**config.mk**
```make
export PLATFORM = ihp-sg13g2
export DESIGN_NAME = video_in_store_burst_flat
export DESIGN_NICKNAME = d
export VERILOG_FILES = /design/src/rtl/video_in_store_burst_if.sv /design/src/rtl/video_in_store_burst.sv /design/src/flat_wrapper.sv
export SDC_FILE = /design/constraint.sdc
export NUM_CORES = 1
export LEC_CHECK = 0
export BUFFER_PORTS_ARGS = -buffer_cell sg13g2_buf_2
export CAP_MARGIN = 10
export CORE_MARGIN = 24
export CORE_UTILIZATION = 63
export DETAILED_ROUTE_END_ITERATION = 7
export PLACE_DENSITY = 0.95
export SYNTH_ARGS = -nofsm -noshare
export SYNTH_HDL_FRONTEND = slang
export SYNTH_SLANG_ARGS = --single-unit
```
**constraint.sdc**
```tcl
create_clock -name clk -period 14.4 [get_ports clk]
set_input_delay 2.88 -clock clk [delete_from_list [all_inputs] [get_ports clk]]
set_output_delay 2.88 -clock clk [all_outputs]
set_load 0.005 [all_outputs]
```
**src/rtl/video_in_store_burst_if.sv**
```systemverilog
// Wishbone classic write bus between the video input store stage and RAM.
interface video_in_store_burst_if;
    logic        STB_O;
    logic        CYC_O;
    logic        LOCK_O;
    logic        WE_O;
    logic [3:0]  SEL_O;
    logic [31:0] ADR_O;
    logic [31:0] DAT_O;
    logic        ACK_I;
    logic        ERR_I;

    modport master (
        output STB_O, CYC_O, LOCK_O, WE_O, SEL_O, ADR_O, DAT_O,
        input  ACK_I, ERR_I
    );

    modport slave (
        input  STB_O, CYC_O, LOCK_O, WE_O, SEL_O, ADR_O, DAT_O,
        output ACK_I, ERR_I
    );
endinterface

```
**src/rtl/video_in_store_burst.sv**
```systemverilog
// Drains pixel words from the video input FIFO into RAM with Wishbone classic bursts,
// one line at base + line*stride, with single-shot/continuous capture and bus error recovery.
module video_in_store_burst #(
    parameter int P_WIDTH       = 640,
    parameter int P_HEIGHT      = 480,
    parameter int BYTES_PER_PIX = 1,
    parameter int BURST_LEN     = 16,
    parameter int LVL_W         = 8,
    parameter int INT_CYCLES    = 3
) (
    input  logic                   clk,
    input  logic                   RST,
    input  logic [31:0]            wb_reg_ctr,
    input  logic [31:0]            wb_reg_data,
    input  logic [31:0]            wb_reg_stride,
    input  logic [LVL_W-1:0]       fifo_level,
    input  logic [31:0]            data_fifo,
    output logic                   r_ack,
    output logic                   interrupt,
    output logic                   new_addr,
    output logic                   busy,
    output logic                   err_flag,
    video_in_store_burst_if.master p_wb
);
    localparam int WPL    = P_WIDTH * BYTES_PER_PIX / 4;
    localparam int WORD_W = $clog2(WPL + 1);
    localparam int LINE_W = $clog2(P_HEIGHT + 1);
    localparam int BCNT_W = $clog2(BURST_LEN + 1);
    localparam int ICNT_W = $clog2(INT_CYCLES + 1);

    typedef enum logic [2:0] {S_IDLE, S_WAIT_DATA, S_BURST, S_IMG_DONE, S_ERROR} state_t;

    state_t            state;
    logic              ctr0_prev;
    logic              pend;
    logic [31:0]       base, stride, pend_base, pend_stride, line_base;
    logic [31:0]       restart_base, restart_stride;
    logic [WORD_W-1:0] word;
    logic [LINE_W-1:0] line;
    logic [BCNT_W-1:0] bcnt;
    logic [ICNT_W-1:0] int_cnt;
    logic              last_word, last_line, last_beat, int_last, addr_direct;
    logic              unused_ctr;

    assign new_addr    = wb_reg_ctr[0] & ~ctr0_prev;
    assign r_ack       = p_wb.ACK_I & p_wb.STB_O & ~p_wb.ERR_I;
    assign p_wb.SEL_O  = 4'hf;
    assign p_wb.DAT_O  = p_wb.STB_O ? data_fifo : 32'd0;
    assign unused_ctr  = ^wb_reg_ctr[31:2];

    assign last_word   = (word == WORD_W'(WPL - 1));
    assign last_line   = (line == LINE_W'(P_HEIGHT - 1));
    assign last_beat   = (bcnt == BCNT_W'(BURST_LEN - 1));
    assign int_last    = (int_cnt == ICNT_W'(INT_CYCLES - 1));
    assign addr_direct = (state == S_IDLE) || (state == S_ERROR);

    // A pending address, if any, takes effect at the next frame start
    assign restart_base   = pend ? pend_base   : base;
    assign restart_stride = pend ? pend_stride : stride;

    always_ff @(posedge clk or posedge RST) begin
        if (RST) begin
            state       <= S_IDLE;
            ctr0_prev   <= 1'b0;
            pend        <= 1'b0;
            base        <= 32'd0;
            stride      <= 32'd0;
            pend_base   <= 32'd0;
            pend_stride <= 32'd0;
            line_base   <= 32'd0;
            word        <= '0;
            line        <= '0;
            bcnt        <= '0;
            int_cnt     <= '0;
            busy        <= 1'b0;
            err_flag    <= 1'b0;
            interrupt   <= 1'b0;
            p_wb.CYC_O  <= 1'b0;
            p_wb.STB_O  <= 1'b0;
            p_wb.LOCK_O <= 1'b0;
            p_wb.WE_O   <= 1'b0;
            p_wb.ADR_O  <= 32'd0;
        end else begin
            ctr0_prev <= wb_reg_ctr[0];

            if (new_addr && addr_direct) begin
                base   <= wb_reg_data;
                stride <= wb_reg_stride;
                pend   <= 1'b0;
            end else if (new_addr) begin
                pend_base   <= wb_reg_data;
                pend_stride <= wb_reg_stride;
                pend        <= 1'b1;
            end

            if (interrupt) begin
                if (int_last) begin
                    interrupt <= 1'b0;
                    int_cnt   <= '0;
                end else begin
                    int_cnt <= int_cnt + ICNT_W'(1);
                end
            end

            case (state)
                S_IDLE, S_ERROR: begin
                    if (new_addr) begin
                        state      <= S_WAIT_DATA;
                        busy       <= 1'b1;
                        err_flag   <= 1'b0;
                        word       <= '0;
                        line       <= '0;
                        bcnt       <= '0;
                        line_base  <= wb_reg_data;
                        p_wb.ADR_O <= wb_reg_data;
                    end
                end

                S_WAIT_DATA: begin
                    if (int'(fifo_level) >= BURST_LEN) begin
                        state       <= S_BURST;
                        p_wb.CYC_O  <= 1'b1;
                        p_wb.STB_O  <= 1'b1;
                        p_wb.LOCK_O <= 1'b1;
                        p_wb.WE_O   <= 1'b1;
                    end
                end

                S_BURST: begin
                    // ERR wins over a simultaneous ACK: nothing popped, address held
                    if (p_wb.ERR_I) begin
                        state       <= S_ERROR;
                        p_wb.CYC_O  <= 1'b0;
                        p_wb.STB_O  <= 1'b0;
                        p_wb.LOCK_O <= 1'b0;
                        p_wb.WE_O   <= 1'b0;
                        busy        <= 1'b0;
                        err_flag    <= 1'b1;
                        interrupt   <= 1'b1;
                        int_cnt     <= '0;
                    end else if (p_wb.ACK_I) begin
                        if (last_word) begin
                            word       <= '0;
                            line       <= line + LINE_W'(1);
                            line_base  <= line_base + stride;
                            p_wb.ADR_O <= line_base + stride;
                        end else begin
                            word       <= word + WORD_W'(1);
                            p_wb.ADR_O <= p_wb.ADR_O + 32'd4;
                        end
                        if (last_beat) begin
                            bcnt        <= '0;
                            p_wb.CYC_O  <= 1'b0;
                            p_wb.STB_O  <= 1'b0;
                            p_wb.LOCK_O <= 1'b0;
                            p_wb.WE_O   <= 1'b0;
                            if (last_word && last_line) begin
                                state     <= S_IMG_DONE;
                                interrupt <= 1'b1;
                                int_cnt   <= '0;
                            end else begin
                                state <= S_WAIT_DATA;
                            end
                        end else begin
                            bcnt <= bcnt + BCNT_W'(1);
                        end
                    end
                end

                S_IMG_DONE: begin
                    if (int_last) begin
                        if (pend) begin
                            base   <= pend_base;
                            stride <= pend_stride;
                            if (!new_addr) pend <= 1'b0;
                        end
                        if (wb_reg_ctr[1]) begin
                            state      <= S_WAIT_DATA;
                            word       <= '0;
                            line       <= '0;
                            bcnt       <= '0;
                            line_base  <= restart_base;
                            p_wb.ADR_O <= restart_base;
                        end else begin
                            state <= S_IDLE;
                            busy  <= 1'b0;
                        end
                    end
                end

                default: state <= S_IDLE;
            endcase
        end
    end

    logic unused_stride;
    assign unused_stride = ^restart_stride;
endmodule
```
**src/flat_wrapper.sv**
```systemverilog
// flat-port wrapper written by rule: the top's interface ports become plain ports
module video_in_store_burst_flat 
#(
    parameter int P_WIDTH       = 640,
    parameter int P_HEIGHT      = 480,
    parameter int BYTES_PER_PIX = 1,
    parameter int BURST_LEN     = 16,
    parameter int LVL_W         = 8,
    parameter int INT_CYCLES    = 3
)
  (clk, RST, wb_reg_ctr, wb_reg_data, wb_reg_stride, fifo_level, data_fifo, r_ack, interrupt, new_addr, busy, err_flag, p_wb_STB_O, p_wb_CYC_O, p_wb_LOCK_O, p_wb_WE_O, p_wb_SEL_O, p_wb_ADR_O, p_wb_DAT_O, p_wb_ACK_I, p_wb_ERR_I);
  video_in_store_burst_if p_wb_i ();
  input  logic clk;
  input  logic RST;
  input  logic [31:0] wb_reg_ctr;
  input  logic [31:0] wb_reg_data;
  input  logic [31:0] wb_reg_stride;
  input  logic [LVL_W-1:0] fifo_level;
  input  logic [31:0] data_fifo;
  output logic r_ack;
  output logic interrupt;
  output logic new_addr;
  output logic busy;
  output logic err_flag;
  output wire logic [$bits(p_wb_i.STB_O)-1:0] p_wb_STB_O;
  output wire logic [$bits(p_wb_i.CYC_O)-1:0] p_wb_CYC_O;
  output wire logic [$bits(p_wb_i.LOCK_O)-1:0] p_wb_LOCK_O;
  output wire logic [$bits(p_wb_i.WE_O)-1:0] p_wb_WE_O;
  output wire logic [$bits(p_wb_i.SEL_O)-1:0] p_wb_SEL_O;
  output wire logic [$bits(p_wb_i.ADR_O)-1:0] p_wb_ADR_O;
  output wire logic [$bits(p_wb_i.DAT_O)-1:0] p_wb_DAT_O;
  input wire logic [$bits(p_wb_i.ACK_I)-1:0] p_wb_ACK_I;
  input wire logic [$bits(p_wb_i.ERR_I)-1:0] p_wb_ERR_I;
  assign p_wb_STB_O = p_wb_i.STB_O;
  assign p_wb_CYC_O = p_wb_i.CYC_O;
  assign p_wb_LOCK_O = p_wb_i.LOCK_O;
  assign p_wb_WE_O = p_wb_i.WE_O;
  assign p_wb_SEL_O = p_wb_i.SEL_O;
  assign p_wb_ADR_O = p_wb_i.ADR_O;
  assign p_wb_DAT_O = p_wb_i.DAT_O;
  assign p_wb_i.ACK_I = p_wb_ACK_I;
  assign p_wb_i.ERR_I = p_wb_ERR_I;
  video_in_store_burst #(.P_WIDTH(P_WIDTH), .P_HEIGHT(P_HEIGHT), .BYTES_PER_PIX(BYTES_PER_PIX), .BURST_LEN(BURST_LEN), .LVL_W(LVL_W), .INT_CYCLES(INT_CYCLES)) u_core (.clk(clk), .RST(RST), .wb_reg_ctr(wb_reg_ctr), .wb_reg_data(wb_reg_data), .wb_reg_stride(wb_reg_stride), .fifo_level(fifo_level), .data_fifo(data_fifo), .r_ack(r_ack), .interrupt(interrupt), .new_addr(new_addr), .busy(busy), .err_flag(err_flag), .p_wb(p_wb_i));
endmodule
```
==> flow_summary_export.csv, run 1 <==
group,metric,value,unit
cts,cts.clk_slew.worst_paths,0.02,ns
setup_path,path_cells,"buf_2 -> nand2b_1 -> inv_1 -> buf_2",
timing,setup_violations,0,
yosys,ys_seq_elements,225,
placed_design,place_inst,1818,
yosys,synth_area,0.0249,sq mm
setup_path,cpPeakStageDelay,0.16,ns
yosys,synth_top_area_frac,0.442,
cts,clock-sinks,225,
yosys,synth_compound_area_frac,0.162,
floorplan,io_pins,217,
yosys,synth.avg_cell_area,15.2,sq um
timing,max_freq,0.162,GHz
placed_design,gp_congestion,0.649,
yosys,synthFlopType,"dfrbpq_1",
final_layout,filler_cell_count,1658,
setup_path,cp.arrival,3.30,ns
global_routing,grt_pass1_wl,89.2,mm
placed_design,dpl_cell_area,0.0264,sq mm
yosys,synth_xor_area_frac,0.0378,
power,p_leak,837,nW
cts,numCtsBuffers,38,
yosys,ys_types,34,
power,p_switching,0.000973,W
cts,worstSkewPairLatency,0.29,ns
worst_hold_path,min_from,"u_core.bcnt[4]$_DFFE_PP0P_",
cts,postCtsResizedCells,0,
yosys,synthCells,1638,
yosys,yosysSeqAreaShare,0.442,
power,switching_share,0.320,
timing,drv_fanout,0,
power,p_int,0.00207,W
setup_path,cp_slowest_cell,"nand2b_1",
timing,finalMaxSlewViolations,0,
cts,postCtsSetupBuffers,0,
yosys,yosys.area_share.simple,0.216,
timing,worst_pin_slew,0.533,ns
cts,h-tree-depth,3,
timing,hold_violations,0,
final_layout,final_cells,1861,
route,routedWlPerCell,31.2,microns
final_layout,syn2layout_area_growth,12.7,%
setup_path,end_kind,"primary output",
power,pwr-share-seq,0.463,
yosys,synth_top_cells_by_area,"dfrbpq_1 (44%), mux2_1 (7.9%), nand2_1 (5.6%)",
final_layout,final_common_cell,"dfrbpq_1",
timing,slew_headroom,0.788,
cts,postCtsHoldBufs,0,
yosys,yosysWarnings,1,
floorplan,die_w,247,microns
route,drtIter0Drc,1118,
floorplan,tap_cells,0,
floorplan,placeableCoreArea,0.0383,sq mm
run,drv_cap,0,
setup_path,cp_top_family,"buffers and inverters",
power,clkPwrFrac,0.187,
route,drt-total-wl,58.1,mm
cts,cts_root_buffer,"buf_8",
route,dr_wl_metal4,4.75,mm
route,wl_metal3,24.7,mm
run_status,status,"complete, no violations",
yosys,yosysTopAreaCell,"dfrbpq_1",
global_routing,antenna_found_initial,0,
setup_path,worstSetupStartpoint,"wb_reg_ctr[0]",
final_layout,drive_gt1_frac,0.124,
setup_path,critPathKind,"in2out",
timing,fin_crit_sh,0.429,
setup_path,worstPathRequired,11.52,ns
setup_path,path_max_fanout,5,
floorplan,rows,51,
timing,finalCriticalPeriod,6.18,ns
yosys,synth_mux_area_frac,0.0786,
setup_path,rr_startpoint,"u_core.state[1]$_DFFE_PP0P_",
final_layout,antenna_cells,0,
final_layout,mostFrequentLayoutCells,"dfrbpq_1 (225), nand2_1 (192), buf_2 (178)",
final_layout,final_area,0.0281,sq mm
route,vias_per_cell,7.07,
floorplan,start_util,0.651,
setup_path,cp-start-kind,"input port",
placed_design,pre_cts_slack,8.24,ns
route,vias,13200,
timing,rsz0062_at_grt,"false",
global_routing,grt_start_max_net_pins,9,
global_routing,grt_usage,0.122,
final_layout,nNetsFinal,1998,
route,ant_nets,0,
floorplan,dieArea,0.0610,sq mm
yosys,synth_comb_area_leader,"simple AND/OR/NAND/NOR gates",
power,powerDensity,108,mW/mm^2
global_routing,gr-total-overflow,0,
timing,finalWorstSetupSlack,8.22,ns
timing,skew,0.00920,ns
floorplan,die_y,247,microns
worst_hold_path,hold_class,"reg2reg",
cts,cts_tree,"built",
placed_design,port_buffers,178,
setup_path,cp_common_cell,"buf_2",
setup_path,cp.buffers_inverters,3,
global_routing,grt_pass1_vias,12800,
route,wl_metal2,28.5,mm
timing,setup_tns,0,ns
cts,clockBufferDepth,3,
power,max-vdd-ir-drop,2010,uV
placed_design,hpwl,45.7,mm
power,combPwrFrac,0.350,
route,drt_pass1_iterations,5,
route,drc,0,
[path summary, 6_finish.rpt]
kind	to	slack, ns	cells after the start
worst max-delay path	new_addr	8.22	4
worst min-delay path	u_core.bcnt[4]$_DFFE_PP0P_	0.28	1
worst max register to register	u_core.stride[22]$_DFF_PP0_	11.77	13
worst min register to register	u_core.bcnt[4]$_DFFE_PP0P_	0.28	1
max in group asynchronous	u_core.pend_base[9]$_DFFE_PP0P_	10.02	8
min in group asynchronous	u_core.stride[18]$_DFF_PP0_	2.85	2
[power by group through the flow]
stage	sequential (W)	combinational (W)	clock [W]
after global placement	0.00139	0.000985	0
after CTS	0.00140	0.00105	0.000570
after global routing	0.00143	0.00116	0.000594
final	0.00141	0.00107	0.000570
after floorplan	0.00133	0.000822	0
after detailed placement	0.00141	0.00103	0
[stage by stage]
step           power [W]  hold slack, ns  utilization
3_5_place_dp     0.00244           0.270        0.689
5_1_grt          0.00319           0.284        0.734
2_1_floorplan    0.00215           0.257            -
4_1_cts          0.00302           0.277        0.734
6_report         0.00304           0.276        0.734
3_3_place_gp     0.00238           0.267        0.689
[sequential cells by signal, summed over array words and instances, names as in the netlist, 2 cells and up]
name                count
u_core.stride          32
u_core.base            32
u_core.int_cnt          2
u_core.p_wb.ADR_O      32
u_core.line             9
u_core.word             8
u_core.pend_stride     32
u_core.bcnt             5
u_core.pend_base       32
u_core.state            3
u_core.line_base       32
[area by class of cell]
cell class,count,area (sq um),area share
Tie cell,4,29.0,0.00103
Multi-Input combinational cell,1200,12300,0.438
Timing Repair Buffer,325,2680,0.0953
Inverter,64,348,0.0124
Clock inverter,1,5.44,0.000194
Clock buffer,42,1710,0.0608
Sequential cell,225,11000,0.392
[cells in the mapped netlist (all sizes together), types with 3 or more instances]
| library cell | n |
|---|---|
| buf | 148 |
| dfrbpq | 225 |
| o21ai | 130 |
| a21oi | 150 |
| xnor2 | 30 |
| and3 | 11 |
| nand2 | 192 |
| or4 | 3 |
| mux2 | 108 |
| nand3b | 7 |
| nor4 | 14 |
| inv | 64 |
| nand4 | 23 |
| nand2b | 16 |
| nor3 | 46 |
| nor2 | 100 |
| nand3 | 57 |
| a21o | 30 |
| or2 | 21 |
| a221oi | 21 |
| and2 | 101 |
| and4 | 11 |
| a22oi | 74 |
| xor2 | 35 |
| or3 | 7 |
| nor2b | 13 |
[routing by layer]
layer   track usage  share of wire  vias up
Metal2        0.308           0.49     6190
Metal1            -              -     6271
Metal5            0        0.00090        -
Metal4       0.0106          0.082        6
Metal3        0.183           0.43      696
[cells by family (layout without fill, tap and decap cells)]
group | Yosys count | after routing
DFF | 225 | 225
and+or+nand+nor | 622 | 622
buffers and inverters | 212 | 432
muxes | 108 | 108
xor gates and xnor gates | 65 | 65
other | 1 | 4
AOI/OAI and AO/OA | 405 | 405
Note: power is estimated with default switching activity, not from simulation.
==> run 2: changes to the inputs <==
--- a/config.mk
+++ b/config.mk
@@ -8,9 +8,9 @@
 export BUFFER_PORTS_ARGS = -buffer_cell sg13g2_buf_2
 export CAP_MARGIN = 10
 export CORE_MARGIN = 24
-export CORE_UTILIZATION = 63
+export CORE_UTILIZATION = 53
 export DETAILED_ROUTE_END_ITERATION = 7
-export PLACE_DENSITY = 0.95
+export PLACE_DENSITY = 0.88
 export SYNTH_ARGS = -nofsm -noshare
 export SYNTH_HDL_FRONTEND = slang
 export SYNTH_SLANG_ARGS = --single-unit
==> constraint.sdc (replaced) <==
create_clock -name clk -period 5.3 [get_ports clk]
set_input_delay 1.06 -clock clk [delete_from_list [all_inputs] [get_ports clk]]
set_output_delay 1.06 -clock clk [all_outputs]
set_load 0.005 [all_outputs]
==> run 2 against run 1 <==
Net effect: die area increased by 15%; critical endpoint is now u_core.line_base[19]$_DFFE_PP0P_; sequential power increased to 2.7 times the previous value; sequential share of layout area about the same; critical path type is now in2reg; utilization decreased by 12 points; final cell count decreased by 0.11%; largest cell class unchanged; first-iteration DRC count decreased by 16%.
==> flow_summary_export.csv, run 2 (synthesized netlist as in run 1, its figures left out) <==
group,metric,value,unit
route,routedWlPerCell,31.2,microns
timing,skew,0.00801,ns
final_layout,final_common_cell,"dfrbpq_1",
setup_path,worstPathRequired,5.47,ns
placed_design,dpl_cell_area,0.0264,sq mm
route,drtIter0Drc,944,
floorplan,die_w,265,microns
placed_design,pre_cts_slack,2.16,ns
timing,finalCriticalPeriod,2.90,ns
floorplan,start_util,0.543,
cts,cts_root_buffer,"buf_8",
route,dr_wl_metal4,4.43,mm
timing,hold-worst-slack,0.281,ns
timing,finalWorstSetupSlack,2.40,ns
final_layout,multiInputGateArea,0.0123,sq mm
final_layout,antenna_cells,0,
route,drc,0,
final_layout,filler_cell_count,2305,
power,p_leak,1300,nW
timing,max_freq,0.345,GHz
route,wl_metal2,29.4,mm
setup_path,path_max_fanout,8,
final_layout,drive_gt1_frac,0.124,
timing,fin_crit_sh,0.548,
setup_path,end_kind,"flop",
floorplan,placeableCoreArea,0.0459,sq mm
run_status,status,"complete, no violations",
floorplan,dieArea,0.0702,sq mm
timing,finalMaxSlewViolations,0,
worst_hold_path,hold_class,"reg2reg",
final_layout,syn2layout_area_growth,12.7,%
setup_path,rr_startpoint,"u_core.word[0]$_DFFE_PP0P_",
cts,clock-sinks,225,
setup_path,critPathKind,"in2reg",
setup_path,cp.arrival,3.07,ns
setup_path,reg2reg_depth,11,
timing,setup_tns,0,ns
setup_path,worstSetupStartpoint,"p_wb_ERR_I",
floorplan,die_y,265,microns
cts,clockBufferDepth,3,
setup_path,timing.rr.end,"u_core.line_base[19]$_DFFE_PP0P_",
route,ant_nets,0,
cts,worstSkewPairLatency,0.30,ns
global_routing,gr-total-overflow,0,
placed_design,port_buffers,178,
setup_path,cp-start-kind,"input port",
floorplan,rows,56,
cts,postCtsHoldBufs,0,
final_layout,mostFrequentLayoutCells,"dfrbpq_1 (225), nand2_1 (192), buf_2 (178)",
global_routing,grt_start_max_net_pins,9,
route,drt-total-wl,57.9,mm
cts,postCtsResizedCells,0,
placed_design,hpwl,45.8,mm
cts,postCtsSetupBuffers,0,
route,highest_layer,"Metal5",
route,wl_metal3,24.1,mm
final_layout,final_area,0.0281,sq mm
floorplan,io_pins,217,
power,powerDensity,293,mW/mm^2
cts,cts.clk_slew.worst_paths,0.03,ns
global_routing,grt_pass1_wl,88.4,mm
setup_path,r2r_setup_slack,2.65,ns
power,total_power,0.00825,W
cts,h-tree-depth,3,
placed_design,gp_congestion,0.543,
timing,worst_pin_slew,0.582,ns
route,drt_pass1_iterations,5,
route,vias,13000,
timing,setup_violations,0,
power,max-vdd-ir-drop,6500,uV
timing,slew_headroom,0.768,
timing,hold_violations,0,
route,vias_per_cell,6.97,
setup_path,endpoint,"u_core.line_base[19]$_DFFE_PP0P_",
timing,rsz0062_at_grt,"false",
cts,cts_tree,"built",
final_layout,nNetsFinal,1996,
timing,drv_fanout,0,
global_routing,grt_usage,0.106,
global_routing,antenna_found_initial,0,
global_routing,grt_pass1_vias,12700,
cts,numCtsBuffers,38,
floorplan,tap_cells,0,
final_layout,seqCellArea,0.0110,sq mm
run,drv_cap,0,
-- run 2: changes by cell type in the layout (fill, tap and decap cells not counted), sizes merged --
cell / previous run / this run
buf: 367 / 365
-- run 2: final cells by class --
cell class / count / area share
tie cells: 4 / 0.00103
inverters: 64 / 0.0124
repair buffers: 323 / 0.0949
clock inverters: 1 / 0.000194
multi-input cells: 1200 / 0.439
flip-flops and latches: 225 / 0.392
clock buffers: 42 / 0.0608
-- run 2: power by group --
group	total [W]	switching (W)	internal [W]
registers	0.00382	0.000482	0.00333
logic	0.00288	0.00162	0.00126
clock network	0.00155	0.000526	0.00103
-- run 2: how the worst min path moves through the flow --
stage                                     startpoint                    endpoint  slack [ns]  depth (start not counted)
after floorplan           u_core.bcnt[4]$_DFFE_PP0P_  u_core.bcnt[4]$_DFFE_PP0P_        0.26                          1
after global placement    u_core.bcnt[4]$_DFFE_PP0P_  u_core.bcnt[4]$_DFFE_PP0P_        0.27                          1
after CTS                 u_core.bcnt[4]$_DFFE_PP0P_  u_core.bcnt[4]$_DFFE_PP0P_        0.28                          1
after global routing      u_core.bcnt[4]$_DFFE_PP0P_  u_core.bcnt[4]$_DFFE_PP0P_        0.28                          1
final                     u_core.bcnt[4]$_DFFE_PP0P_  u_core.bcnt[4]$_DFFE_PP0P_        0.28                          1
after detailed placement  u_core.bcnt[4]$_DFFE_PP0P_  u_core.bcnt[4]$_DFFE_PP0P_        0.27                          1
-- run 2: through the flow --
step                       util  instances
after floorplan               -       1641
after global placement    0.575       1816
after detailed placement  0.575       1816
after CTS                 0.612       1859
after global routing      0.612       1859
final                     0.612       1859
-- run 2: critical path: stages --
cell and delay, ns:
buf_2 0.10, nand2b_1 0.13, o21ai_1 0.15, a21oi_1 0.15, a21oi_1 0.32, buf_1 0.27, buf_1 0.24, buf_1 0.22
nand2_1 0.15, nor4_1 0.19, nor4_1 0.08
-- run 2: routing by layer --
metal / vias up / global-route usage
Metal3: 630 / 0.158
Metal1: 6275 / -
Metal5: - / 0
Metal4: 4 / 0.00817
Metal2: 6054 / 0.273
==> run 3: changes to the inputs <==
--- a/config.mk
+++ b/config.mk
@@ -8,9 +8,9 @@
 export BUFFER_PORTS_ARGS = -buffer_cell sg13g2_buf_2
 export CAP_MARGIN = 10
 export CORE_MARGIN = 24
-export CORE_UTILIZATION = 53
+export CORE_UTILIZATION = 59
 export DETAILED_ROUTE_END_ITERATION = 7
-export PLACE_DENSITY = 0.88
+export PLACE_DENSITY = 0.92
 export SYNTH_ARGS = -nofsm -noshare
 export SYNTH_HDL_FRONTEND = slang
 export SYNTH_SLANG_ARGS = --single-unit
==> constraint.sdc (replaced) <==
create_clock -name clk -period 2.9 [get_ports clk]
set_input_delay 0.58 -clock clk [delete_from_list [all_inputs] [get_ports clk]]
set_output_delay 0.58 -clock clk [all_outputs]
set_load 0.005 [all_outputs]
==> run 3 against run 2 <==
Net effect: wire length grew 1.4%; largest power group unchanged; register-to-register slack lost 2.1 ns; flip-flop and latch count is the same; critical path type is now reg2reg.
==> flow_summary_export.csv, run 3 (synthesized netlist as in run 1, its figures left out) <==
group,metric,value,unit
run_status,status,"complete, no violations",
cts,postCtsHoldBufs,0,
global_routing,grt_start_max_net_pins,9,
floorplan,die_w,254,microns
route,drc,0,
timing,setup_violations,0,
floorplan,dieArea,0.0643,sq mm
cts,postCtsResizedCells,0,
global_routing,antenna_found_initial,0,
global_routing,grt_pass1_wl,89.6,mm
final_layout,final_area,0.0282,sq mm
route,drt_pass1_iterations,5,
run,drv_cap,0,
power,p_leak,1010,nW
final_layout,filler_cell_count,1846,
cts,worstSkewPairLatency,0.30,ns
final_layout,drive_gt1_frac,0.126,
worst_hold_path,hold_class,"reg2reg",
cts,postCtsSetupBuffers,0,
global_routing,gr-total-overflow,0,
cts,cts_tree,"built",
route,ant_nets,0,
timing,max_freq,0.433,GHz
route,vias,13100,
timing,fin_crit_sh,0.797,
floorplan,rows,53,
setup_path,critPathKind,"reg2reg",
final_layout,antenna_cells,0,
cts,clockBufferDepth,3,
floorplan,io_pins,217,
worst_hold_path,holdPathStages,2,
setup_path,cp.arrival,2.44,ns
setup_path,worstPathRequired,3.03,ns
setup_path,reg2reg_depth,11,
final_layout,final_common_cell,"dfrbpq_1",
placed_design,dpl_cell_area,0.0265,sq mm
timing,worst_pin_slew,0.526,ns
route,drtIter0Drc,1077,
timing,finalCriticalPeriod,2.31,ns
floorplan,placeableCoreArea,0.0412,sq mm
timing,skew,0.0114,ns
timing,hold_violations,0,
placed_design,port_buffers,178,
route,wl_metal3,25.0,mm
route,wl_metal2,29.1,mm
setup_path,end_kind,"flop",
timing,hold-worst-slack,0.283,ns
timing,drv_fanout,0,
cts,cts_root_buffer,"buf_8",
power,max-vdd-ir-drop,12900,uV
timing,rsz0062_at_grt,"false",
placed_design,gp_congestion,0.639,
floorplan,die_y,254,microns
power,powerDensity,538,mW/mm^2
floorplan,tap_cells,0,
placed_design,pre_cts_slack,0.634,ns
route,dr_wl_metal4,4.63,mm
route,vias_per_cell,7.00,
timing,finalMaxSlewViolations,0,
cts,clock-sinks,225,
global_routing,grt_usage,0.117,
cts,cts.clk_slew.worst_paths,0.02,ns
route,routedWlPerCell,31.4,microns
global_routing,grt_pass1_vias,12600,
setup_path,cp-start-kind,"flop",
floorplan,start_util,0.606,
setup_path,path_max_fanout,5,
cts,h-tree-depth,3,
timing,slew_headroom,0.790,
route,highest_layer,"Metal5",
timing,finalWorstSetupSlack,0.588,ns
timing,setup_tns,0,ns
final_layout,mostFrequentLayoutCells,"dfrbpq_1 (225), nand2_1 (192), buf_2 (183)",
cts,numCtsBuffers,38,
route,drt-total-wl,58.8,mm
final_layout,syn2layout_area_growth,13.2,%
placed_design,hpwl,46.3,mm
final_layout,nNetsFinal,2011,
power,total_power,0.0152,W
[run 3: stage by stage]
| stage | cells | util |
|---|---|---|
| after floorplan | 1641 | - |
| after global placement | 1831 | 0.644 |
| after detailed placement | 1831 | 0.644 |
| after CTS | 1874 | 0.686 |
| after global routing | 1874 | 0.686 |
| final | 1874 | 0.686 |
[run 3: power by group]
part / switching [W] / total, W / internal, W
Clock: 0.000948 / 0.00283 / 0.00188
Sequential: 0.000892 / 0.00698 / 0.00609
Combinational: 0.00304 / 0.00538 / 0.00234
[run 3: final timing paths]
kind	from	end	slack (ns)
setup / recovery	u_core.stride[10]$_DFF_PP0_	u_core.p_wb.ADR_O[24]$_DFFE_PP0P_	0.59
hold / removal	u_core.pend_stride[28]$_DFFE_PP0P_	u_core.stride[28]$_DFF_PP0_	0.28
setup reg to reg	u_core.stride[10]$_DFF_PP0_	u_core.p_wb.ADR_O[24]$_DFFE_PP0P_	0.59
hold reg to reg	u_core.pend_stride[28]$_DFFE_PP0P_	u_core.stride[28]$_DFF_PP0_	0.28
max in group asynchronous	RST	u_core.base[25]$_DFF_PP0_	1.44
min in group asynchronous	RST	u_core.pend_stride[10]$_DFFE_PP0P_	0.73
[run 3: routing by layer]
layer | vias up | GRT usage
Metal1 | 6311 | -
Metal2 | 6101 | 0.297
Metal3 | 710 | 0.175
Metal4 | 4 | 0.00916
Metal5 | - | 0
[run 3: critical path: stages, from the launching register on]
cell and delay, ns:
dfrbpq_1 0.21, buf_1 0.14, xor2_1 0.21, nand4_1 0.31, nor3_2 0.19, and2_2 0.15, a221oi_1 0.11, nor3_2 0.23
a21o_1 0.16, o21ai_1 0.06, mux2_1 0.15, a221oi_1 0.20
[run 3: layout make-up]
class,count,area (sq um),share of cell area
repair buffers,338,2790,0.0987
inverters,64,350,0.0124
multi-input cells,1200,12300,0.437
flip-flops and latches,225,11000,0.390
tie cells,4,29.0,0.00103
clock buffers,42,1710,0.0605
clock inverters,1,5.44,0.000193
